Note: the PDK is modified. The flow below ran on ASAP7 with modified .lib files, in which the cells' delays, pin capacitances and power were randomly rescaled. The results are therefore not those of the original ASAP7. The other PDK files (.lef, .gds, wire RC) are unchanged.

## config.mk

```make
export PLATFORM = asap7
export DESIGN_NAME = systolic_seq_ctrl_flat
export DESIGN_NICKNAME = d
export VERILOG_FILES = /design/src/rtl/systolic_seq_ctrl_if.sv /design/src/rtl/systolic_seq_ctrl.sv /design/src/flat_wrapper.sv
export SDC_FILE = /design/constraint.sdc
export NUM_CORES = 1
export LEC_CHECK = 0
export BUFFER_PORTS_ARGS = -buffer_cell BUFx2_ASAP7_75t_R
export CAP_MARGIN = 20
export CORE_MARGIN = 1.2
export CORE_UTILIZATION = 49
export CORNER = WC
export DETAILED_ROUTE_END_ITERATION = 6
export MAX_ROUTING_LAYER = M5
export PLACE_DENSITY = 0.77
export SYNTH_ARGS = -nofsm -noshare
export SYNTH_HDL_FRONTEND = slang
export SYNTH_SLANG_ARGS = --single-unit
export WC_NLDM_LIB_FILES = /design/modified/asap7sc7p5t_AO_RVT_SS_nldm_211120.lib /design/modified/asap7sc7p5t_INVBUF_RVT_SS_nldm_220122.lib /design/modified/asap7sc7p5t_OA_RVT_SS_nldm_211120.lib /design/modified/asap7sc7p5t_SIMPLE_RVT_SS_nldm_211120.lib /design/modified/asap7sc7p5t_SEQ_RVT_SS_nldm_220123.lib
```

## constraint.sdc

```tcl
# times in ps, capacitances in fF
create_clock -name clk -period 420 [get_ports clk]
set_input_delay 21 -clock clk [delete_from_list [all_inputs] [get_ports clk]]
set_output_delay 21 -clock clk [all_outputs]
set_load 0.5 [all_outputs]
```

## src/rtl/systolic_seq_ctrl_if.sv

```systemverilog
// Handshake and PE-side bundle for the systolic sequencer.
// The scheduler/buffer side connects through the master modport and the
// sequencer through the slave modport.
// Optional macro STALL_CNT_EN adds the 16-bit stall_cnt observation output.
interface systolic_seq_ctrl_if #(
    parameter int WIDTH   = 8,
    parameter int ROW     = 3,
    parameter int MAX_VEC = 256
);
    localparam int CNT_W = $clog2(MAX_VEC + 1);

    logic                   start;
    logic [CNT_W-1:0]       num_vec;
    logic                   busy;
    logic                   done;
    logic                   w_valid;
    logic [WIDTH-1:0]       w_data;
    logic                   w_ready;
    logic                   f_valid;
    logic [WIDTH*ROW-1:0]   f_data;
    logic                   f_ready;
    logic                   pe_ctrl;
    logic [WIDTH-1:0]       pe_weight;
    logic [WIDTH*ROW-1:0]   pe_feature;
`ifdef STALL_CNT_EN
    logic [15:0]            stall_cnt;
`endif

    modport master (
        output start, num_vec, w_valid, w_data, f_valid, f_data,
`ifdef STALL_CNT_EN
        input  stall_cnt,
`endif
        input  busy, done, w_ready, f_ready, pe_ctrl, pe_weight, pe_feature
    );

    modport slave (
        input  start, num_vec, w_valid, w_data, f_valid, f_data,
`ifdef STALL_CNT_EN
        output stall_cnt,
`endif
        output busy, done, w_ready, f_ready, pe_ctrl, pe_weight, pe_feature
    );
endinterface

```

## src/rtl/systolic_seq_ctrl.sv

```systemverilog
// Sequencer for one systolic weight-chain vector of ROW PEs.
// A job shifts ROW weights into the PE chain, streams num_vec feature vectors
// with lane i delayed by i cycles, drains the skew with zeros and pulses done.
// Optional macro STALL_CNT_EN adds a saturating stall-cycle counter output.
module systolic_seq_ctrl #(
    parameter int WIDTH   = 8,
    parameter int ROW     = 3,
    parameter int MAX_VEC = 256
) (
    input  logic               clk,
    input  logic               rst,
    systolic_seq_ctrl_if.slave io_bus
);
    localparam int CNT_W  = $clog2(MAX_VEC + 1);
    localparam int WCNT_W = $clog2(ROW + 1);
    localparam logic [WCNT_W-1:0] ROW_LAST  = WCNT_W'(ROW - 1);
    localparam logic [CNT_W-1:0]  MAX_VEC_C = CNT_W'(MAX_VEC);

    typedef enum logic [2:0] {IDLE, LOAD, STREAM, DRAIN, DONE} state_t;

    state_t              r_state;
    state_t              w_nextState;
    logic [WCNT_W-1:0]   r_phaseCnt;
    logic [CNT_W-1:0]    r_vecCnt;
    logic [CNT_W-1:0]    r_numVec;
    logic [CNT_W-1:0]    w_numVecClamped;
    logic                w_startAccept;
    logic                w_wBeat;
    logic                w_fBeat;
    logic                w_phaseLast;
    logic                w_vecLast;
    logic                w_busy;
    logic                w_done;
    logic                w_wReady;
    logic                w_fReady;
    logic                r_peCtrl;
    logic [WIDTH-1:0]    r_peWeight;

    assign w_startAccept   = (r_state == IDLE) && io_bus.start;
    assign w_wBeat         = (r_state == LOAD) && io_bus.w_valid;
    assign w_fBeat         = (r_state == STREAM) && io_bus.f_valid;
    assign w_numVecClamped = (io_bus.num_vec > MAX_VEC_C) ? MAX_VEC_C : io_bus.num_vec;
    assign w_phaseLast     = (r_phaseCnt == ROW_LAST);
    assign w_vecLast       = (r_vecCnt == (r_numVec - CNT_W'(1)));

    // State register
    always_ff @(posedge clk) begin
        if (rst) begin
            r_state <= IDLE;
        end else begin
            r_state <= w_nextState;
        end
    end

    // Next-state and state-decoded outputs; readies depend on state only
    always_comb begin
        w_nextState = r_state;
        w_busy      = 1'b1;
        w_done      = 1'b0;
        w_wReady    = 1'b0;
        w_fReady    = 1'b0;
        case (r_state)
            IDLE: begin
                w_busy = 1'b0;
                if (io_bus.start) begin
                    w_nextState = LOAD;
                end
            end
            LOAD: begin
                w_wReady = 1'b1;
                if (io_bus.w_valid && w_phaseLast) begin
                    w_nextState = (r_numVec == '0) ? DRAIN : STREAM;
                end
            end
            STREAM: begin
                w_fReady = 1'b1;
                if (io_bus.f_valid && w_vecLast) begin
                    w_nextState = DRAIN;
                end
            end
            DRAIN: begin
                if (w_phaseLast) begin
                    w_nextState = DONE;
                end
            end
            DONE: begin
                w_done      = 1'b1;
                w_nextState = IDLE;
            end
            default: begin
                w_nextState = IDLE;
            end
        endcase
    end

    // Shared phase counter: weight beats in LOAD, elapsed cycles in DRAIN
    always_ff @(posedge clk) begin
        if (rst) begin
            r_phaseCnt <= '0;
        end else if (r_state != w_nextState) begin
            r_phaseCnt <= '0;
        end else if (w_wBeat || (r_state == DRAIN)) begin
            r_phaseCnt <= r_phaseCnt + WCNT_W'(1);
        end
    end

    // Feature beat counter, only live while streaming
    always_ff @(posedge clk) begin
        if (rst) begin
            r_vecCnt <= '0;
        end else if (r_state != STREAM) begin
            r_vecCnt <= '0;
        end else if (w_fBeat) begin
            r_vecCnt <= r_vecCnt + CNT_W'(1);
        end
    end

    // Job length is captured once at start, already clamped to MAX_VEC
    always_ff @(posedge clk) begin
        if (rst) begin
            r_numVec <= '0;
        end else if (w_startAccept) begin
            r_numVec <= w_numVecClamped;
        end
    end

    // Weight shift: each accepted beat appears on the chain one cycle later
    always_ff @(posedge clk) begin
        if (rst) begin
            r_peCtrl   <= 1'b0;
            r_peWeight <= '0;
        end else begin
            r_peCtrl <= w_wBeat;
            if (w_wBeat) begin
                r_peWeight <= io_bus.w_data;
            end
        end
    end

    for (genvar i = 0; i < ROW; i++) begin : g_lane
        logic [WIDTH-1:0] r_pipe [i+1];

        // Lane skew line: zeros enter on every non-beat cycle so bubbles and drain are clean
        always_ff @(posedge clk) begin
            if (rst) begin
                for (int s = 0; s <= i; s++) begin
                    r_pipe[s] <= '0;
                end
            end else begin
                r_pipe[0] <= w_fBeat ? io_bus.f_data[i*WIDTH +: WIDTH] : '0;
                for (int s = 1; s <= i; s++) begin
                    r_pipe[s] <= r_pipe[s-1];
                end
            end
        end

        assign io_bus.pe_feature[i*WIDTH +: WIDTH] = r_pipe[i];
    end

`ifdef STALL_CNT_EN
    logic [15:0] r_stallCnt;
    logic        w_stallCycle;

    assign w_stallCycle = ((r_state == LOAD) && !io_bus.w_valid) ||
                          ((r_state == STREAM) && !io_bus.f_valid);

    // Stall counter restarts with each accepted job, saturates, and freezes while idle
    always_ff @(posedge clk) begin
        if (rst) begin
            r_stallCnt <= '0;
        end else if (w_startAccept) begin
            r_stallCnt <= '0;
        end else if (w_stallCycle && (r_stallCnt != 16'hFFFF)) begin
            r_stallCnt <= r_stallCnt + 16'd1;
        end
    end

    assign io_bus.stall_cnt = r_stallCnt;
`endif

    assign io_bus.busy      = w_busy;
    assign io_bus.done      = w_done;
    assign io_bus.w_ready   = w_wReady;
    assign io_bus.f_ready   = w_fReady;
    assign io_bus.pe_ctrl   = r_peCtrl;
    assign io_bus.pe_weight = r_peWeight;
endmodule

```

## src/flat_wrapper.sv

```systemverilog
// flat-port wrapper written by rule: the top's interface ports become plain ports
module systolic_seq_ctrl_flat 
#(
    parameter int WIDTH   = 8,
    parameter int ROW     = 3,
    parameter int MAX_VEC = 256
)
  (clk, rst, io_bus_start, io_bus_num_vec, io_bus_w_valid, io_bus_w_data, io_bus_f_valid, io_bus_f_data, io_bus_busy, io_bus_done, io_bus_w_ready, io_bus_f_ready, io_bus_pe_ctrl, io_bus_pe_weight, io_bus_pe_feature);
  systolic_seq_ctrl_if #(.WIDTH(WIDTH), .ROW(ROW), .MAX_VEC(MAX_VEC)) io_bus_i ();
  input  logic clk;
  input  logic rst;
  input wire logic [$bits(io_bus_i.start)-1:0] io_bus_start;
  input wire logic [$bits(io_bus_i.num_vec)-1:0] io_bus_num_vec;
  input wire logic [$bits(io_bus_i.w_valid)-1:0] io_bus_w_valid;
  input wire logic [$bits(io_bus_i.w_data)-1:0] io_bus_w_data;
  input wire logic [$bits(io_bus_i.f_valid)-1:0] io_bus_f_valid;
  input wire logic [$bits(io_bus_i.f_data)-1:0] io_bus_f_data;
  output wire logic [$bits(io_bus_i.busy)-1:0] io_bus_busy;
  output wire logic [$bits(io_bus_i.done)-1:0] io_bus_done;
  output wire logic [$bits(io_bus_i.w_ready)-1:0] io_bus_w_ready;
  output wire logic [$bits(io_bus_i.f_ready)-1:0] io_bus_f_ready;
  output wire logic [$bits(io_bus_i.pe_ctrl)-1:0] io_bus_pe_ctrl;
  output wire logic [$bits(io_bus_i.pe_weight)-1:0] io_bus_pe_weight;
  output wire logic [$bits(io_bus_i.pe_feature)-1:0] io_bus_pe_feature;
  assign io_bus_i.start = io_bus_start;
  assign io_bus_i.num_vec = io_bus_num_vec;
  assign io_bus_i.w_valid = io_bus_w_valid;
  assign io_bus_i.w_data = io_bus_w_data;
  assign io_bus_i.f_valid = io_bus_f_valid;
  assign io_bus_i.f_data = io_bus_f_data;
  assign io_bus_busy = io_bus_i.busy;
  assign io_bus_done = io_bus_i.done;
  assign io_bus_w_ready = io_bus_i.w_ready;
  assign io_bus_f_ready = io_bus_i.f_ready;
  assign io_bus_pe_ctrl = io_bus_i.pe_ctrl;
  assign io_bus_pe_weight = io_bus_i.pe_weight;
  assign io_bus_pe_feature = io_bus_i.pe_feature;
  systolic_seq_ctrl #(.WIDTH(WIDTH), .ROW(ROW), .MAX_VEC(MAX_VEC)) u_core (.clk(clk), .rst(rst), .io_bus(io_bus_i));
endmodule
```

## asap7_excerpts/config.mk

```make
# From asap7/config.mk (excerpt)
# A value set with ?= is a default, which the design's own settings replace.
export DONT_USE_CELLS          = *x1p*_ASAP7* *xp*_ASAP7*
export DONT_USE_CELLS          += SDF* ICG*
export IO_PLACER_H             ?= M4
export IO_PLACER_V             ?= M5
export MIN_ROUTING_LAYER       ?= M2
export MIN_CLK_ROUTING_LAYER   ?= M4
export MAX_ROUTING_LAYER       ?= M7
```

## asap7_excerpts/tech.lef

```lef
# From asap7/lef/asap7_tech_1x_201209.lef (excerpt)
LAYER M2
  TYPE ROUTING ;
  DIRECTION HORIZONTAL ;
  WIDTH 0.018 ;
  PITCH 0.045 0.036 ;
END M2
LAYER M3
  TYPE ROUTING ;
  DIRECTION VERTICAL ;
  PITCH 0.036 ;
  WIDTH 0.018 ;
END M3
LAYER M4
  TYPE ROUTING ;
  DIRECTION HORIZONTAL ;
  PITCH 0.048 ;
  WIDTH 0.024 ;
END M4
LAYER M5
  TYPE ROUTING ;
  DIRECTION VERTICAL ;
  PITCH 0.048 ;
  WIDTH 0.024 ;
END M5
LAYER M6
  TYPE ROUTING ;
  DIRECTION HORIZONTAL ;
  PITCH 0.064 ;
  WIDTH 0.032 ;
END M6
LAYER M7
  TYPE ROUTING ;
  DIRECTION VERTICAL ;
  PITCH 0.064 ;
  WIDTH 0.032 ;
  TYPE ROUTING ;
  DIRECTION VERTICAL ;
END M7
# From asap7/lef/asap7sc7p5t_28_R_1x_220121a.lef (excerpt)
SITE asap7sc7p5t
  CLASS CORE ;
  SIZE 0.054 BY 0.270 ;
END asap7sc7p5t
```

## asap7_excerpts/setRC.tcl

```tcl
# From asap7/setRC.tcl (excerpt)
# Resistance in kohm and capacitance in fF, per um of wire. Final timing uses extracted values instead.
set_layer_rc -layer M2 -resistance 4.62311E-02 -capacitance 1.84542E-01
set_layer_rc -layer M3 -resistance 3.63251E-02 -capacitance 1.53955E-01
set_layer_rc -layer M4 -resistance 2.03083E-02 -capacitance 1.89434E-01
set_layer_rc -layer M5 -resistance 1.93005E-02 -capacitance 1.71593E-01
set_layer_rc -layer M6 -resistance 1.18619E-02 -capacitance 1.76146E-01
set_layer_rc -layer M7 -resistance 1.25311E-02 -capacitance 1.47030E-01
set_wire_rc -signal -resistance 3.23151E-02 -capacitance 1.73323E-01
set_wire_rc -clock -resistance 5.13971E-02 -capacitance 1.44549E-01
```

## asap7_excerpts/modified/cells.lib

```liberty
/* Modified .lib (not the original ASAP7 values) */
/* An excerpt, not the whole library; the values are the modified ones that the flow read. Cells:
   for some kinds of gate, the type with the most instances after synthesis of run 1. Some cells of
   the worst setup path after synthesis of run 1 are included. Delay tables are given for some arcs
   of that path, cut to the rows and columns near its slews and loads. Of an arc's conditions, only
   those that set its delay on the path are kept. The other tables are samples, cut to their first
   index points. All files have the units and conditions of the first. Everything else is left out.
   */
/* /design/modified/asap7sc7p5t_AO_RVT_SS_nldm_211120.lib (modified) */
library (asap7sc7p5t_AO_RVT_SS_nldm_211120) {
  delay_model : table_lookup;
  capacitive_load_unit (1,ff);
  leakage_power_unit : "1pW";
  time_unit : "1ps";
  voltage_unit : "1V";
  input_threshold_pct_fall : 50;
  input_threshold_pct_rise : 50;
  nom_voltage : 0.63;
  output_threshold_pct_fall : 50;
  output_threshold_pct_rise : 50;
  slew_lower_threshold_pct_fall : 10;
  slew_lower_threshold_pct_rise : 10;
  slew_upper_threshold_pct_fall : 90;
  slew_upper_threshold_pct_rise : 90;
  lu_table_template (delay_template_7x7_x1) {
    variable_1 : input_net_transition;
    variable_2 : total_output_net_capacitance;
  }
  cell (AO221x1_ASAP7_75t_R) {
    area : 0.1458;
    leakage_power () {
      value : 1257.65;
    }
    pin (Y) {
      direction : output;
      function : "(A1 * A2) + (B1 * B2) + (C)";
      timing () {
        related_pin : "A1";
        timing_sense : positive_unate;
        timing_type : combinational;
        cell_rise (delay_template_7x7_x1) {
          index_1 ("5, 10, 20");
          index_2 ("0.72, 1.44");
          values ( \
            "39.0224, 45.1426", \
            "40.5484, 46.6821", \
            "43.8837, 50.0092" \
          );
        }
      }
    }
    pin (A1) {
      direction : input;
      capacitance : 0.56393;
    }
    pin (A2) {
      direction : input;
      capacitance : 0.522022;
    }
    pin (B1) {
      direction : input;
      capacitance : 0.623916;
    }
    pin (B2) {
      direction : input;
      capacitance : 0.581869;
    }
    pin (C) {
      direction : input;
      capacitance : 0.577785;
    }
  }
}
/* /design/modified/asap7sc7p5t_INVBUF_RVT_SS_nldm_220122.lib (modified) */
library (asap7sc7p5t_INVBUF_RVT_SS_nldm_211120) {
  lu_table_template (delay_template_7x7_x1) {
    variable_1 : input_net_transition;
    variable_2 : total_output_net_capacitance;
  }
  cell (BUFx2_ASAP7_75t_R) {
    area : 0.0729;
    leakage_power () {
      value : 2451.67;
    }
    pin (Y) {
      direction : output;
      function : "A";
    }
    pin (A) {
      direction : input;
      capacitance : 0.44572;
    }
  }
  cell (BUFx4f_ASAP7_75t_R) {
    area : 0.11664;
    pin (Y) {
      direction : output;
      function : "A";
      timing () {
        related_pin : "A";
        timing_sense : positive_unate;
        timing_type : combinational;
        cell_rise (delay_template_7x7_x1) {
          index_1 ("5, 10, 20");
          index_2 ("2.88, 5.76, 11.52");
          values ( \
            "26.2522, 32.1857, 43.1121", \
            "28.2245, 34.1598, 45.0842", \
            "32.4978, 38.4215, 49.25" \
          );
        }
      }
    }
    pin (A) {
      direction : input;
      capacitance : 0.834779;
    }
  }
  cell (INVx1_ASAP7_75t_R) {
    area : 0.04374;
    leakage_power () {
      value : 601.084;
    }
    pin (Y) {
      direction : output;
      function : "!A";
      timing () {
        related_pin : "A";
        timing_sense : negative_unate;
        timing_type : combinational;
        cell_fall (delay_template_7x7_x1) {
          index_1 ("20, 40");
          index_2 ("0.72, 1.44");
          values ( \
            "9.85776, 12.7748", \
            "13.2925, 17.4148" \
          );
        }
      }
    }
    pin (A) {
      direction : input;
      capacitance : 0.538252;
    }
  }
}
/* /design/modified/asap7sc7p5t_OA_RVT_SS_nldm_211120.lib (modified) */
library (asap7sc7p5t_OA_RVT_SS_nldm_211120) {
  lu_table_template (delay_template_7x7_x1) {
    variable_1 : input_net_transition;
    variable_2 : total_output_net_capacitance;
  }
  cell (OA211x2_ASAP7_75t_R) {
    area : 0.11664;
    leakage_power () {
      value : 2693.66;
    }
    pin (Y) {
      direction : output;
      function : "(A1 * B * C) + (A2 * B * C)";
      timing () {
        related_pin : "A1";
        timing_sense : positive_unate;
        timing_type : combinational;
        cell_rise (delay_template_7x7_x1) {
          index_1 ("5, 10, 20");
          index_2 ("1.44, 2.88");
          values ( \
            "22.322, 26.1715", \
            "23.1406, 26.9806", \
            "24.8878, 28.739" \
          );
        }
      }
    }
    pin (A1) {
      direction : input;
      capacitance : 0.429892;
    }
    pin (A2) {
      direction : input;
      capacitance : 0.457333;
    }
    pin (B) {
      direction : input;
      capacitance : 0.346695;
    }
    pin (C) {
      direction : input;
      capacitance : 0.356398;
    }
  }
}
/* /design/modified/asap7sc7p5t_SIMPLE_RVT_SS_nldm_211120.lib (modified) */
library (asap7sc7p5t_SIMPLE_RVT_SS_nldm_211120) {
  lu_table_template (delay_template_7x7_x1) {
    variable_1 : input_net_transition;
    variable_2 : total_output_net_capacitance;
  }
  power_lut_template (power_template_7x7_x1) {
    variable_1 : input_transition_time;
    variable_2 : total_output_net_capacitance;
  }
  cell (AND2x2_ASAP7_75t_R) {
    area : 0.08748;
    pin (Y) {
      direction : output;
      function : "(A * B)";
      timing () {
        related_pin : "B";
        timing_sense : positive_unate;
        timing_type : combinational;
        cell_rise (delay_template_7x7_x1) {
          index_1 ("10, 20");
          index_2 ("1.44, 2.88");
          values ( \
            "20.4531, 24.3738", \
            "22.6751, 26.5849" \
          );
        }
      }
    }
    pin (A) {
      direction : input;
      capacitance : 0.53252;
    }
    pin (B) {
      direction : input;
      capacitance : 0.583562;
    }
  }
  cell (AND3x1_ASAP7_75t_R) {
    area : 0.08748;
    leakage_power () {
      value : 2397.4;
    }
    pin (Y) {
      direction : output;
      function : "(A * B * C)";
      internal_power () {
        related_pin : "C";
        rise_power (power_template_7x7_x1) {
          index_1 ("5, 10, 20");
          index_2 ("0.72, 1.44");
          values ( \
            "0.0718862, 0.0745575", \
            "0.0701706, 0.0727826", \
            "0.0677809, 0.0702275" \
          );
        }
      }
    }
    pin (A) {
      direction : input;
      capacitance : 0.652915;
    }
    pin (B) {
      direction : input;
      capacitance : 0.608248;
    }
    pin (C) {
      direction : input;
      capacitance : 0.607308;
    }
  }
  cell (NAND2x1_ASAP7_75t_R) {
    area : 0.08748;
    leakage_power () {
      value : 897.512;
    }
    pin (Y) {
      direction : output;
      function : "(!A) + (!B)";
      timing () {
        related_pin : "A";
        timing_sense : negative_unate;
        timing_type : combinational;
        cell_rise (delay_template_7x7_x1) {
          index_1 ("5, 10");
          index_2 ("0.72, 1.44, 2.88");
          values ( \
            "9.35964, 12.3275, 18.138", \
            "10.3877, 13.381, 19.2157" \
          );
        }
      }
    }
    pin (A) {
      direction : input;
      capacitance : 0.887903;
    }
    pin (B) {
      direction : input;
      capacitance : 0.887466;
    }
  }
  cell (NOR2x1_ASAP7_75t_R) {
    area : 0.08748;
    leakage_power () {
      value : 1650.09;
    }
    pin (Y) {
      direction : output;
      function : "(!A * !B)";
      timing () {
        related_pin : "A";
        timing_sense : negative_unate;
        timing_type : combinational;
        cell_rise (delay_template_7x7_x1) {
          index_1 ("5, 10");
          index_2 ("0.72, 1.44, 2.88");
          values ( \
            "9.90074, 13.2023, 19.7334", \
            "11.0595, 14.3856, 20.9435" \
          );
        }
      }
      internal_power () {
        related_pin : "B";
        rise_power (power_template_7x7_x1) {
          index_1 ("5, 10, 20");
          index_2 ("0.72, 1.44, 2.88");
          values ( \
            "0.211294, 0.214369, 0.216058", \
            "0.205629, 0.209318, 0.212404", \
            "0.201059, 0.20406, 0.208666" \
          );
        }
      }
    }
    pin (A) {
      direction : input;
      capacitance : 0.874391;
    }
    pin (B) {
      direction : input;
      capacitance : 0.888758;
    }
  }
  cell (OR2x2_ASAP7_75t_R) {
    area : 0.08748;
    leakage_power () {
      value : 1631.13;
    }
    pin (Y) {
      direction : output;
      function : "(A) + (B)";
    }
    pin (A) {
      direction : input;
      capacitance : 0.41627;
    }
    pin (B) {
      direction : input;
      capacitance : 0.428402;
    }
  }
  cell (OR3x1_ASAP7_75t_R) {
    area : 0.08748;
    pin (Y) {
      direction : output;
      function : "(A) + (B) + (C)";
      timing () {
        related_pin : "C";
        timing_sense : positive_unate;
        timing_type : combinational;
        cell_fall (delay_template_7x7_x1) {
          index_1 ("10, 20");
          index_2 ("1.44, 2.88, 5.76");
          values ( \
            "54.794, 64.7473, 81.7848", \
            "56.9919, 66.9231, 83.952" \
          );
        }
      }
    }
    pin (A) {
      direction : input;
      capacitance : 0.483278;
    }
    pin (B) {
      direction : input;
      capacitance : 0.449595;
    }
    pin (C) {
      direction : input;
      capacitance : 0.450053;
    }
  }
  cell (OR5x1_ASAP7_75t_R) {
    area : 0.11664;
    pin (Y) {
      direction : output;
      function : "(A) + (B) + (C) + (D) + (E)";
      timing () {
        related_pin : "D";
        timing_sense : positive_unate;
        timing_type : combinational;
        cell_fall (delay_template_7x7_x1) {
          index_1 ("40, 80");
          index_2 ("1.44, 2.88, 5.76");
          values ( \
            "91.2919, 103.592, 123.47", \
            "97.5363, 109.798, 129.66" \
          );
        }
      }
    }
    pin (A) {
      direction : input;
      capacitance : 0.425091;
    }
    pin (B) {
      direction : input;
      capacitance : 0.38257;
    }
    pin (C) {
      direction : input;
      capacitance : 0.381211;
    }
    pin (D) {
      direction : input;
      capacitance : 0.382337;
    }
    pin (E) {
      direction : input;
      capacitance : 0.41507;
    }
  }
  cell (XNOR2x2_ASAP7_75t_R) {
    area : 0.16038;
    leakage_power () {
      value : 3148.76;
    }
    pin (Y) {
      direction : output;
      function : "(A * B) + (!A * !B)";
    }
    pin (A) {
      direction : input;
      capacitance : 1.00143;
    }
    pin (B) {
      direction : input;
      capacitance : 0.953258;
    }
  }
  cell (XOR2x2_ASAP7_75t_R) {
    area : 0.16038;
    pin (Y) {
      direction : output;
      function : "(A * !B) + (!A * B)";
      timing () {
        related_pin : "B";
        timing_sense : negative_unate;
        timing_type : combinational;
        when : "A";
        cell_rise (delay_template_7x7_x1) {
          index_1 ("20, 40, 80");
          index_2 ("1.44, 2.88");
          values ( \
            "57.0221, 63.424", \
            "64.1286, 70.5129", \
            "74.7267, 81.0949" \
          );
        }
      }
    }
    pin (A) {
      direction : input;
      capacitance : 0.940453;
    }
    pin (B) {
      direction : input;
      capacitance : 1.00028;
    }
  }
}
/* /design/modified/asap7sc7p5t_SEQ_RVT_SS_nldm_220123.lib (modified) */
library (asap7sc7p5t_SEQ_RVT_SS_nldm_220123) {
  lu_table_template (delay_template_7x7) {
    variable_1 : input_net_transition;
    variable_2 : total_output_net_capacitance;
  }
  power_lut_template (passive_power_template_7x1) {
    variable_1 : input_transition_time;
  }
  cell (DFFHQNx1_ASAP7_75t_R) {
    area : 0.2916;
    leakage_power () {
      value : 2833.42;
    }
    pin (QN) {
      direction : output;
      function : "IQN";
      timing () {
        related_pin : "CLK";
        timing_sense : non_unate;
        timing_type : rising_edge;
        cell_rise (delay_template_7x7) {
          index_1 ("5, 10");
          index_2 ("0.72, 1.44");
          values ( \
            "42.025, 46.6862", \
            "43.1273, 47.7853" \
          );
        }
      }
    }
    pin (CLK) {
      direction : input;
      capacitance : 0.509167;
      internal_power () {
        when : "(!D * !QN)";
        fall_power (passive_power_template_7x1) {
          index_1 ("5, 10");
          values ( \
            "0.618284, 0.615403" \
          );
        }
      }
    }
    pin (D) {
      direction : input;
      capacitance : 0.598188;
    }
    ff (IQN,IQNN) {
      clocked_on : "CLK";
      next_state : "!D";
    }
  }
}
```

# results with the modified .lib
## Word-level counts from Yosys, hierarchy flattened

Memory sizes are Yosys's and may differ from the RTL's.
Index checks and enable logic that the tools add are counted.
Widths: inputs -> output; s select.

- Bits in writable memories: 48
- Bits in registers: 32
- Output and inout bits: 37
- Input bits: 46
- Memories kept: 3
- Word-level logic and storage cells: 61

- $add $sub $neg: 3
- Bitwise gates (word level): 5
- Reductions and logical operators: 11
- Order comparisons: 1
- Multiplexer cells: 24
- Equality and inequality tests: 8

Memory list:

| name | words | bits a word | rd ports | clocked after Yosys merged registers in | wr ports | line | source |
|---|---|---|---|---|---|---|---|
| u_core.g_lane[2].r_pipe | 3 | 8 | 3 | 0 | 3 | systolic_seq_ctrl.sv:141 | `logic [WIDTH-1:0] r_pipe [i+1];` |
| u_core.g_lane[1].r_pipe | 2 | 8 | 2 | 0 | 2 | systolic_seq_ctrl.sv:141 |  |
| u_core.g_lane[0].r_pipe | 1 | 8 | 1 | 0 | 1 | systolic_seq_ctrl.sv:141 |  |

Operators with widths:

| operator | count |
|---|---|
| $mux 8 | 9 |
| $mux 3 | 4 |
| $pmux 3 s4 | 1 |
| $add 9x1->9 const B | 1 |
| $eq 9x9->1 | 1 |
| $gt 9x9->1 const B | 1 |
| $logic_not 9->1 | 1 |
| $mux 1 | 9 |
| $mux 9 | 1 |
| $sub 9x1->9 const B | 1 |
| $reduce_or 8->1 | 1 |
| $eq 3x2->1 const B | 2 |
| $logic_and 1x1->1 | 5 |
| $or 1x1->1 | 5 |
| $reduce_or 2->1 | 2 |
| $eq 3x1->1 const B | 1 |
| $eq 3x3->1 const B | 1 |
| $logic_not 3->1 | 1 |
| $ne 3x2->1 const B | 1 |
| $ne 3x3->1 | 1 |
| $add 2x1->2 const B | 1 |
| $eq 2x2->1 const B | 1 |
| $logic_or 1x1->1 | 1 |

## Logic depth before layout (Yosys ltp)

Gate-level depths: netlist of run 1.

- Depth in word-level cells: 7
- Mapped depth: 7
- Depth with buffers taken out: 6

## Worst setup path before layout of run 1

No wires, ideal clock.

- Kind: flip-flop to flip-flop
- From: register u_core.r_state[2]
- To: register u_core.r_vecCnt[8]
- Arrival: 416.7 ps
- Slack: -13.3 ps
- Buffers on the path: 1
- Stages on the path, launching flop included: 8
- Setup time: 16.6 ps
- Required time: 403.4 ps
- Period minus slack after synthesis: 433.3 ps
- Path through: DFFHQNx1 -> BUFx4f -> INVx1 -> OR3x1 -> OR5x1 -> OR4x1 -> XOR2x2 -> AND2x2

- Longest elaborated chain between the ends: 2
- Elaborated cells between the ends (all ways): 4
- Classes of those cells: eq/ne: 2; reduce/logical: 2

Ends and longest elaborated chain:

| what | line | source |
|---|---|---|
| from (decl) | systolic_seq_ctrl.sv:21 | `state_t r_state;` |
| from (signal assigned) | systolic_seq_ctrl.sv:51 | `r_state <= w_nextState;` |
| $ne 3x2->1 or $eq 3x2->1 (tied branches) | systolic_seq_ctrl.sv:111, systolic_seq_ctrl.sv:41 |  |
| $reduce_or 2->1 (no line) or $logic_and 1x1->1 (tied branches) | - |  |
| to (signal assigned) | systolic_seq_ctrl.sv:114 | `r_vecCnt <= r_vecCnt + CNT_W'(1);` |
| to (decl) | systolic_seq_ctrl.sv:24 | `logic [CNT_W-1:0] r_vecCnt;` |

Several ways; a longest one is shown, not always the timed one.
A chain may end at the register's enable or synchronous reset.

## Final worst setup path of run 1

- From: register u_core.r_vecCnt[1]
- To: register u_core.r_vecCnt[8]

- Longest elaborated chain between the ends: 1

Ends and longest elaborated chain:

| what | line |
|---|---|
| $add 9x1->9 | systolic_seq_ctrl.sv:114 |

No other way between the ends.

## The excerpt's cells in the synthesized netlist of run 1

Cells by type:

| cell type | count | area (sq um) |
|---|---|---|
| DFFHQNx1 | 80 | 23.328 |
| AND3x1 | 50 | 4.374 |
| INVx1 | 45 | 1.968 |
| BUFx2 | 39 | 2.843 |
| NOR2x1 | 34 | 2.974 |
| OA211x2 | 12 | 1.400 |
| NAND2x1 | 10 | 0.875 |
| OR2x2 | 10 | 0.875 |
| XNOR2x2 | 9 | 1.443 |
| XOR2x2 | 9 | 1.443 |
| AND2x2 | 9 | 0.787 |
| OR3x1 | 5 | 0.437 |
| BUFx4f | 2 | 0.233 |
| AO221x1 | 1 | 0.146 |
| OR5x1 | 1 | 0.117 |
| types not in the excerpt (6) | 23 | 2.420 |
| all cells | 339 | 45.665 |

## Cell delays on the worst setup path before layout of run 1

No wires, ideal clock.

- Kind: flip-flop to flip-flop
- Clock arrival at the launching flip-flop: 0.0 ps

Arc by arc:

| cell type | arc | edges | input slew (ps) | load capacitance (fF) | arc delay (ps) |
|---|---|---|---|---|---|
| DFFHQNx1 | CLK -> QN | rise -> rise | 0.0 | 0.83 | 41.7 |
| BUFx4f | A -> Y | rise -> rise | 18.2 | 4.17 | 34.4 |
| INVx1 | A -> Y | rise -> fall | 23.7 | 1.04 | 11.9 |
| OR3x1 | C -> Y | fall -> fall | 12.2 | 3.22 | 67.3 |
| OR5x1 | D -> Y | fall -> fall | 47.4 | 2.82 | 104.3 |
| OR4x1 | D -> Y | fall -> fall | 53.2 | 1.59 | 79.3 |
| XOR2x2 | B -> Y | fall -> rise | 34.9 | 0.58 | 58.5 |
| AND2x2 | B -> Y | rise -> rise | 15.3 | 0.60 | 19.3 |

- Arrival: 416.7 ps
- Required time: 403.4 ps
- Slack: -13.3 ps

# results with the modified .lib
==> flow_summary.toml, run 1 <==
[status]
status = "finished clean"

[power_and_ir_drop]
static_leakage_nw = 996
peakVddDrop_mv = 3.15
power.density_nw_per_um2 = 6490

[sta]
timing.max_slew.rel_slack = 0.485
worst-slew-pin-transition_ps = 165
final.hold.worst_slack_ps = 12.2
fmaxAchievable_mhz = 2490
unrepaired_setup_endpoints_after_global_routing = "false"
setup_slack_ps = 18.8
report.final.setup_viol = 0
final_total_negative_setup_slack_ps = 0
finalWorstPathRequiredPeriod_ps = 401
finalCritPeriodShare = 0.955
final.setup_skew_ps = 12.6
final-max-slew-violation-count = 0
finalHoldViolCount = 0

[route]
wl_um = 907
route.detailed.vias_per_inst = 5.58
route.detailed.wl_per_inst_um = 1.47
count_of_vias_placed_by_the_detailed_router = 3430
routed-wl-m3_um = 485
post_route_ant_nets = 0
drc = 0
wl_m2_um = 318
m4_length_um = 51
detailedRoute.firstPassIterationCount = 4
drt-initial-drc-count = 60

[finish]
drive_above_1_share = 0.563
finalInstanceArea_um2 = 63.2
fillers = 410
syn_to_final_growth_pct = 38.3
final_util = 0.699
layout.nets = 586
ant_diodes = 0

[yosys]
synthesis.instances = 339
synth.yosys.warnings = 2
syn-mean-instance-area_um2 = 0.135
synthDominantCellAreaShare = 0.511
synthDistinctLibCells = 21
synth.cell_area_um2 = 45.7
postSynth.topFlopCell = "DFFHQNx1_ASAP7_75t_R"
synth.ff_latch_count = 80
ys_async_rst_share = 0
synth_nets = 385
synth_seq_area_share = 0.511
cell_accounting_for_the_most_synthesized_area = "DFFHQNx1_ASAP7_75t_R"
synth.top_cells.by_area = "DFFHQNx1_ASAP7_75t_R (51%), AND3x1_ASAP7_75t_R (9.6%), NOR2x1_ASAP7_75t_R (6.5%)"

[floorplan]
floorplan.die_area_um2 = 145
floorplan.die.height_um = 12.1
io_pins = 83
die_wd_um = 12.1
initial_utilization = 0.506
number_of_placement_rows = 35
placeableCoreArea_um2 = 90.3

[setup_path]
critical_register_to_register_path_startpoint = "u_core.r_vecCnt[1]"
worst-setup-path-type = "reg2reg"
worst_setup_path_end_kind = "flip-flop"
worstSetupStartpointType = "flip-flop"
ff2ff_setup_slack_ps = 19
r2r_end = "u_core.r_vecCnt[8]"
timing.reg2reg.worst_path_depth = 5
max_fo_critical_path = 4
critPathArrivalTime_ps = 501
cp_data_required_time_ps = 520

[min_path]
holdCritPathClass = "in2reg"
hp-start = "io_bus_f_data[1]"
hold_path_depth = 5
hold_path_end = "u_core.g_lane[0].r_pipe[0][1]"

[clock_network]
worst_skew_pair.late_latency_ps = 116
cts.sinks = 80
cts_max_level = 3
clock_transition_at_the_registers_of_the_reported_paths_ps = 85
numCtsBuffers = 9
cts_buffer_depth = 2
cts_tree = "done"
clockRootBuffer = "BUFx2_ASAP7_75t_R"
postCtsSetupBuffers = 0

[placement]
dpl-instance-area_um2 = 51.2
detailedPlace.worstSlack_ps = 33.6
gp_routability_congestion = 0.581
buffer_ports.inserted = 82
place.detailed.hpwl_um = 558

[global_route]
grt_start_max_net_pins = 27
via_count_of_the_first_global_routing_pass = 3263
globalRouteTotalUtil = 0.0961
grt_first_pass_wirelength_um = 1420
grt_overflow = 0

[flow_run]
maxCapViolCount = 0
-- state kept, by name, indices dropped and copies added (netlist names) --
name	count
u_core.g_lane.r_pipe	48
u_core.r_numVec	9
u_core.r_vecCnt	9
u_core.io_bus.pe_weight	8
u_core.r_state	3
u_core.r_phaseCnt	2
u_core.io_bus.pe_ctrl	1
-- cell usage after synthesis (all sizes together), types with 5 or more instances --
| library cell | n |
|---|---|
| DFFHQN | 80 |
| AND3 | 50 |
| INV | 45 |
| BUF | 41 |
| NOR2 | 34 |
| OA211 | 12 |
| OA21 | 11 |
| NAND2 | 10 |
| OR2 | 10 |
| AND2 | 9 |
| XNOR2 | 9 |
| XOR2 | 9 |
| OR3 | 5 |
-- timing repair --
item                                   CTS  global route
hold buffers                           102            40
endpoints found under the hold margin   77            58
gates resized for setup                  0             0
setup endpoints to repair                0             0
-- cell families (layout without fill, tap and decap cells) --
group / Yosys count / count (layout) / share of synthesized area
simple gates: 127 / 127 / 0.247
buf+inv: 86 / 292 / 0.110
flops: 80 / 80 / 0.511
compound gates: 28 / 28 / 0.0680
xor+xnor: 18 / 18 / 0.0632
-- cells in the final DEF (no fill, tap or decap) --
| cell type | netlist | routed |
|---|---|---|
| INVx6_ASAP7_75t_R | 0 | 2 |
| BUFx3_ASAP7_75t_R | 0 | 7 |
| AND3x1_ASAP7_75t_R | 50 | 50 |
| OR3x1_ASAP7_75t_R | 5 | 5 |
| INVx2_ASAP7_75t_R | 0 | 1 |
| OR4x1_ASAP7_75t_R | 1 | 1 |
| INVx5_ASAP7_75t_R | 0 | 1 |
| INVx1_ASAP7_75t_R | 45 | 45 |
| OAI21x1_ASAP7_75t_R | 3 | 3 |
| AND5x1_ASAP7_75t_R | 3 | 3 |
| OA211x2_ASAP7_75t_R | 12 | 12 |
| INVx4_ASAP7_75t_R | 0 | 1 |
| INVx8_ASAP7_75t_R | 0 | 1 |
| AND4x1_ASAP7_75t_R | 4 | 4 |
| BUFx2_ASAP7_75t_R | 39 | 233 |
| AO221x1_ASAP7_75t_R | 1 | 1 |
| OR5x1_ASAP7_75t_R | 1 | 1 |
| NOR2x1_ASAP7_75t_R | 34 | 34 |
| CKINVDCx8_ASAP7_75t_R | 0 | 1 |
| OA21x2_ASAP7_75t_R | 11 | 11 |
| OR2x2_ASAP7_75t_R | 10 | 10 |
| AND2x2_ASAP7_75t_R | 9 | 9 |
| XNOR2x2_ASAP7_75t_R | 9 | 9 |
| NAND2x1_ASAP7_75t_R | 10 | 10 |
| AO21x1_ASAP7_75t_R | 1 | 1 |
| XOR2x2_ASAP7_75t_R | 9 | 9 |
| DFFHQNx1_ASAP7_75t_R | 80 | 80 |
-- metal layers --
layer / part of all wire / up-vias / GRT usage
M1: - / 1455 / -
M2: 0.35 / 1742 / 0.144
M3: 0.53 / 164 / 0.157
M4: 0.056 / 69 / 0.0235
M5: 0.057 / 0 / 0.0340
M6: 0 / 0 / -
M7: 0 / - / -
-- report_power, final --
group	switching, mW	internal (mW)
combinational	0.0171	0.0331
clock	0.0737	0.0366
sequential	0.00198	0.247
total	0.0928	0.316
-- through the flow --
step	instances	power, mW
after floorplan	339	0.285
after global placement	457	0.293
after detailed placement	457	0.293
after CTS	575	0.405
after global routing	615	0.420
final	615	0.410
-- final cells by class --
| cell class | instances | area (um2) | share of cell area |
|---|---|---|---|
| flip-flops and latches | 80 | 23.3 | 0.369 |
| well taps | 70 | 2.04 | 0.0323 |
| clock inverters | 7 | 0.948 | 0.0150 |
| multi-input cells | 173 | 17.3 | 0.274 |
| clock buffers | 9 | 0.656 | 0.0104 |
| inverters | 45 | 1.97 | 0.0312 |
| repair buffers | 231 | 16.9 | 0.268 |
-- worst max-delay path by stage --
stage                             from  cells past startpoint            endpoint
floorplan            u_core.r_state[2]                      7  u_core.r_vecCnt[8]
global placement        io_bus_f_valid                      7  u_core.r_vecCnt[8]
detailed placement      io_bus_f_valid                      7  u_core.r_vecCnt[8]
CTS                 u_core.r_vecCnt[1]                      5  u_core.r_vecCnt[8]
global route        u_core.r_vecCnt[1]                      5  u_core.r_vecCnt[8]
finish              u_core.r_vecCnt[1]                      5  u_core.r_vecCnt[8]
-- critical path, stage by stage, from the launching register on --
cell,delay (ps)
DFFHQNx1_ASAP7_75t_R,70
OR3x1_ASAP7_75t_R,70
OR5x1_ASAP7_75t_R,89
OR4x1_ASAP7_75t_R,77
XOR2x2_ASAP7_75t_R,59
AND2x2_ASAP7_75t_R,19
Note: power is estimated with default switching activity, not from simulation.
==> run 2, diff against run 1 <==
--- a/config.mk
+++ b/config.mk
@@ -5,11 +5,12 @@
 export SDC_FILE = /design/constraint.sdc
 export NUM_CORES = 1
 export LEC_CHECK = 0
-export BUFFER_PORTS_ARGS = -buffer_cell BUFx2_ASAP7_75t_R
+export BUFFER_PORTS_ARGS = -buffer_cell BUFx4_ASAP7_75t_R
 export CAP_MARGIN = 20
 export CORE_MARGIN = 1.2
 export CORE_UTILIZATION = 49
 export CORNER = WC
+export CTS_CLUSTER_SIZE = 20
 export DETAILED_ROUTE_END_ITERATION = 6
 export MAX_ROUTING_LAYER = M5
 export PLACE_DENSITY = 0.77
# results with the modified .lib
==> run 2 against run 1 <==
Routed wire length increased by 3.4%. Power increased by 2.8%. Critical path depth unchanged. First-iteration DRC count increased by 48%. Sequential share of layout area decreased by 0.68 points. Via count decreased by 1.1%. Non-clock buffer count decreased by 19. Flip-flop and latch count unchanged. Final cell count decreased by 3.1%. Utilization increased by 1.3 points. Clock skew increased by 0.15 ps. Critical endpoint unchanged. Largest cell class unchanged. Largest power group unchanged.
==> flow_summary.toml, run 2 (same netlist as run 1, synthesis figures left out) <==
[setup_path]
crit_path_leading_delay_family = "simple AND/OR/NAND/NOR gates"
worst-setup-path-type = "reg2reg"
worst_setup_path_end_kind = "flip-flop"
cp_data_required_time_ps = 520
critical_register_to_register_path_startpoint = "u_core.r_vecCnt[0]"
timing.reg2reg.worst_path_depth = 5
max_fo_critical_path = 5
critPathArrivalTime_ps = 493
crit_path_cell_trace = "OR3x1, OR5x1, OR4x1, XOR2x2, AND2x2"
r2r_end = "u_core.r_vecCnt[8]"
worst_setup_path_startpoint = "u_core.r_vecCnt[0]"
ff2ff_setup_slack_ps = 27
slowest_stage = "OR5x1_ASAP7_75t_R"
worstSetupStartpointType = "flip-flop"
path_buf_inv = 0
slowest_delay_ps = 86

[floorplan]
die_wd_um = 12.1
floorplan.die.height_um = 12.1
initial_utilization = 0.506
placeableCoreArea_um2 = 90.3
number_of_placement_rows = 35
floorplan.die_area_um2 = 145
io_pins = 83

[sta]
finalCritPeriodShare = 0.935
worst-slew-pin-transition_ps = 216
final.setup_skew_ps = 12.8
final_total_negative_setup_slack_ps = 0
report.final.setup_viol = 0
finalHoldViolCount = 0
finalWorstPathRequiredPeriod_ps = 393
timing.max_slew.rel_slack = 0.326
final.hold.worst_slack_ps = 11.1
fmaxAchievable_mhz = 2550
unrepaired_setup_endpoints_after_global_routing = "false"
final-max-slew-violation-count = 0

[finish]
final_common_cell = "BUFx2_ASAP7_75t_R"
most-common-layout-cells = "BUFx2_ASAP7_75t_R (133), BUFx4_ASAP7_75t_R (82), DFFHQNx1_ASAP7_75t_R (80)"
syn_to_final_growth_pct = 40.9
drive_above_1_share = 0.548
layout.nets = 567
max_flop_register = "u_core.g_lane.r_pipe"
layout_top_registers = "u_core.g_lane.r_pipe x48, u_core.r_numVec x9, u_core.r_vecCnt x9"
fillers = 399
ant_diodes = 0
number_of_flip_flops_in_the_largest_register = 48

[route]
count_of_vias_placed_by_the_detailed_router = 3391
wl_m2_um = 325
route.detailed.vias_per_inst = 5.69
route.detailed.wl_per_inst_um = 1.57
detailedRoute.firstPassIterationCount = 4
drc = 0
routed-wl-m3_um = 508
wl_um = 938
post_route_ant_nets = 0
m4_length_um = 48
drt-initial-drc-count = 89

[global_route]
grt_start_max_net_pins = 27
globalRouteTotalUtil = 0.100
grt_first_pass_wirelength_um = 1470
grt_overflow = 0
via_count_of_the_first_global_routing_pass = 3325

[placement]
buffer_ports.inserted = 82
place.detailed.hpwl_um = 566
gp_routability_congestion = 0.559

[flow_run]
maxCapViolCount = 0

[power_and_ir_drop]
power.density_nw_per_um2 = 6550
peakVddDrop_mv = 2.50
static_leakage_nw = 1080

[min_path]
hold_path_depth = 4
hp-start = "io_bus_num_vec[8]"
hold_path_end = "u_core.r_numVec[8]"
holdCritPathClass = "in2reg"

[clock_network]
cts_buffer_depth = 2
cts_tree = "done"
clockRootBuffer = "BUFx2_ASAP7_75t_R"
clock_transition_at_the_registers_of_the_reported_paths_ps = 87
cts.sinks = 80
numCtsBuffers = 9
cts_max_level = 3
worst_skew_pair.late_latency_ps = 117

[status]
status = "finished clean"
==> run 2: cell count changes in the layout (fill, tap and decap cells not counted), sizes merged <==
cell,before,now
BUF,240,221
==> run 2: area by class of cell <==
type                            instances  area [um2]  area share
Clock buffer                            9       0.656      0.0102
Clock inverter                          7        1.08      0.0168
Inverter                               45        1.97      0.0306
Multi-Input combinational cell        173        17.3       0.269
Sequential cell                        80        23.3       0.362
Tap cell                               70        2.04      0.0317
Timing Repair Buffer                  212        18.0       0.280
==> run 2: per-layer routing <==
layer  global-route usage  share of wire  up-vias
M1                      -              -     1417
M2                  0.142           0.35     1752
M3                  0.177           0.54      154
M4                 0.0181          0.051       68
M5                 0.0343          0.059        0
M6                      -              0        0
M7                      -              0        -
==> run 2: what timing repair did <==
| action | in CTS | in global routing |
|---|---|---|
| gates resized for setup | 0 | 0 |
| setup buffers | 0 | 0 |
| hold buffers | 102 | 22 |
| endpoints found under the hold margin | 69 | 42 |
==> run 2: stage by stage <==
| step | cells | cell area, um2 | total power [mW] | setup slack, ps | utilization |
|---|---|---|---|---|---|
| final | 596 | 64.4 | 0.422 | 27.5 | 0.713 |
| after global routing | 596 | 64.4 | 0.431 | 17.6 | 0.713 |
| after CTS | 574 | 62.8 | 0.419 | 30.6 | 0.695 |
| after detailed placement | 456 | 53.6 | 0.298 | 41.2 | 0.593 |
| after global placement | 456 | 53.6 | 0.298 | 40.8 | 0.593 |
| after floorplan | 339 | 45.7 | 0.285 | 0.879 | - |
==> run 2: report_power, final <==
group / leakage (nW) / internal [mW] / switching [mW]
Combinational: 874 / 0.0365 / 0.0167
Clock: 25.5 / 0.0411 / 0.0771
Sequential: 183 / 0.247 / 0.00204
==> run 2: how the worst max path moves through the flow <==
| stage | cells after the start | slack, ps | end |
|---|---|---|---|
| 2_1_floorplan | 7 | 0.9 | u_core.r_vecCnt[8] |
| 3_3_place_gp | 7 | 41 | u_core.r_vecCnt[8] |
| 3_5_place_dp | 7 | 41 | u_core.r_vecCnt[8] |
| 4_1_cts | 5 | 31 | u_core.r_vecCnt[8] |
| 6_report | 5 | 27 | u_core.r_vecCnt[8] |
| 5_1_grt | 5 | 18 | u_core.r_vecCnt[8] |
==> run 2: worst reg2reg max path, delay by kind of cell, from the launching register on <==
family / cells / stage delay [ps]
xor+xnor: 1 / 59
flops: 1 / 75
simple gates: 4 / 242
==> run 3, diff against run 2 <==
==> constraint.sdc (replaced) <==
# times in ps, capacitances in fF
create_clock -name clk -period 340 [get_ports clk]
set_input_delay 17 -clock clk [delete_from_list [all_inputs] [get_ports clk]]
set_output_delay 17 -clock clk [all_outputs]
set_load 0.5 [all_outputs]
# results with the modified .lib
==> run 3 against run 2 <==
The flow now finishes with violations (setup timing). Sequential power rose by 24%. Utilization rose by 2.4 points. Critical endpoint unchanged. Clock-buffer cell count did not move. Clock power rose by 24%. Power rose by 25%. Critical path depth did not move. Routed wire length rose by 4.7%. Maximum frequency rose by 3.2%. Combinational power rose by 35%. Register-to-register slack got worse by 68 ps. Final area rose by 3.3%.
==> flow_summary.toml, run 3 (same netlist as run 1, synthesis figures left out) <==
[route]
drc = 0
routed-wl-m3_um = 550
post_route_ant_nets = 0
route.detailed.vias_per_inst = 5.74
drt-initial-drc-count = 86
wl_m2_um = 323
wl_um = 982
detailedRoute.firstPassIterationCount = 3
route.detailed.wl_per_inst_um = 1.59
m4_length_um = 62
count_of_vias_placed_by_the_detailed_router = 3540

[setup_path]
max_fo_critical_path = 2
timing.reg2reg.worst_path_depth = 5
crit_path_cell_trace = "OR3x1, OR5x1, OR4x1, XOR2x2, AND2x2"
worst_setup_path_startpoint = "u_core.r_vecCnt[0]"
cp_data_required_time_ps = 439
slowest_stage = "OR5x1_ASAP7_75t_R"
worst_setup_path_end_kind = "flip-flop"
ff2ff_setup_slack_ps = -40
path_buf_inv = 0
r2r_end = "u_core.r_vecCnt[8]"
worstSetupStartpointType = "flip-flop"
slowest_delay_ps = 93
worst-setup-path-type = "reg2reg"
critPathArrivalTime_ps = 479
critical_register_to_register_path_startpoint = "u_core.r_vecCnt[0]"
crit_path_leading_delay_family = "simple AND/OR/NAND/NOR gates"

[sta]
final-max-slew-violation-count = 0
setup_slack_ps = -40.2
final_total_negative_setup_slack_ps = -89.2
finalHoldViolCount = 0
timing.max_slew.rel_slack = 0.473
worst-slew-pin-transition_ps = 169
finalCritPeriodShare = 1.12
finalWorstPathRequiredPeriod_ps = 380
report.final.setup_viol = 3
fmaxAchievable_mhz = 2630
unrepaired_setup_endpoints_after_global_routing = "true"
final.setup_skew_ps = 13.7

[clock_network]
worst_skew_pair.late_latency_ps = 118
cts_tree = "done"
cts_buffer_depth = 2
cts.sinks = 80
clock_transition_at_the_registers_of_the_reported_paths_ps = 85
cts_max_level = 3
clockRootBuffer = "BUFx2_ASAP7_75t_R"
numCtsBuffers = 9

[power_and_ir_drop]
netSwitchingPower_mw = 0.121
power.density_nw_per_um2 = 7930
pwr-share-comb = 0.139
p_int_mw = 0.406
peakVddDrop_mv = 3.16
power.switching_fraction = 0.229
pwr-share-clk = 0.278
reg_power_frac = 0.584
static_leakage_nw = 1110

[status]
failed_checks = "setup timing"
status = "finished, violations left"

[placement]
gp_routability_congestion = 0.581
buffer_ports.inserted = 82
detailedPlace.worstSlack_ps = -32.0
place.detailed.hpwl_um = 595

[min_path]
holdCritPathClass = "in2reg"
hold_path_depth = 6
hp-start = "io_bus_f_valid"
hold_path_end = "u_core.r_vecCnt[1]"

[finish]
layout.nets = 588
drive_above_1_share = 0.570
max_flop_register = "u_core.g_lane.r_pipe"
most-common-layout-cells = "BUFx2_ASAP7_75t_R (139), BUFx4_ASAP7_75t_R (81), DFFHQNx1_ASAP7_75t_R (80)"
ant_diodes = 0
number_of_flip_flops_in_the_largest_register = 48
layout_top_registers = "u_core.g_lane.r_pipe x48, u_core.r_numVec x9, u_core.r_vecCnt x9"
final_common_cell = "BUFx2_ASAP7_75t_R"
syn_to_final_growth_pct = 45.6
final_util = 0.736

[floorplan]
io_pins = 83
placeableCoreArea_um2 = 90.3
die_wd_um = 12.1
floorplan.die_area_um2 = 145
floorplan.die.height_um = 12.1
number_of_placement_rows = 35
initial_utilization = 0.506

[global_route]
globalRouteTotalUtil = 0.100
grt_start_max_net_pins = 27
via_count_of_the_first_global_routing_pass = 3364
grt_overflow = 0
grt_first_pass_wirelength_um = 1480

[flow_run]
maxCapViolCount = 0
## run 3: cell count changes in the layout (fill, tap and decap cells not counted), moves of 2 or more
cell               previous run  this run
BUFx2_ASAP7_75t_R           133       139
BUFx3_ASAP7_75t_R             5        20
INVx2_ASAP7_75t_R             0         2
INVx1_ASAP7_75t_R            45        43
## run 3: worst min-delay path, stage by stage
cell and delay [ps]:
BUFx2_ASAP7_75t_R 26, BUFx4_ASAP7_75t_R 44, INVx1_ASAP7_75t_R 12, BUFx3_ASAP7_75t_R 27, OAI21x1_ASAP7_75t_R 7, AND3x1_ASAP7_75t_R 16
## run 3: worst max-delay path by stage
stage                         end  slack [ps]  cells past startpoint
2_1_floorplan  u_core.r_vecCnt[8]         -71                      7
3_3_place_gp   u_core.r_vecCnt[8]         -28                      7
3_5_place_dp   u_core.r_vecCnt[8]         -32                      7
4_1_cts        u_core.r_vecCnt[8]         -37                      5
5_1_grt        u_core.r_vecCnt[8]         -50                      5
6_report       u_core.r_vecCnt[8]         -40                      5
## run 3: per-layer routing
metal | GRT usage | share of wire | vias to the layer above
M2 | 0.142 | 0.33 | 1828
M6 | - | 0 | 0
M5 | 0.0368 | 0.047 | 0
M3 | 0.173 | 0.56 | 189
M1 | - | - | 1459
M7 | - | 0 | -
M4 | 0.0200 | 0.063 | 64
## run 3: stage by stage
stage	hold slack [ps]	total power [mW]	instances	instance area (um2)
floorplan	20.7	0.352	339	45.7
CTS	-25.2	0.522	588	64.2
global placement	40.8	0.369	467	54.6
finish	10.1	0.527	617	66.5
global route	2.99	0.538	617	66.5
detailed placement	41.0	0.370	467	54.6
## run 3: cell type report
| cell class | count | area, um2 |
|---|---|---|
| Inverter | 45 | 2.00 |
| Sequential cell | 80 | 23.3 |
| Fill cell | 405 | 23.8 |
| Timing Repair Buffer | 233 | 19.8 |
| Clock inverter | 7 | 1.27 |
| Tap cell | 70 | 2.04 |
| Multi-Input combinational cell | 173 | 17.4 |
| Clock buffer | 9 | 0.656 |
## run 3: power groups by stage
| stage | registers (mW) | logic (mW) | clock network (mW) |
|---|---|---|---|
| 2_1_floorplan | 0.319 | 0.0334 | 0 |
| 3_3_place_gp | 0.319 | 0.0499 | 0 |
| 3_5_place_dp | 0.319 | 0.0504 | 0 |
| 4_1_cts | 0.308 | 0.0679 | 0.146 |
| 5_1_grt | 0.308 | 0.0761 | 0.154 |
| 6_report | 0.308 | 0.0732 | 0.146 |
## run 3: repair_timing
item / 4_1_cts / 5_1_grt
setup buffers: 4 / 1
gates resized for setup: 3 / 2
setup endpoints to repair: 4 / 5
pin swaps: 2 / 5
hold endpoints to repair: 80 / 70
hold buffers: 101 / 29
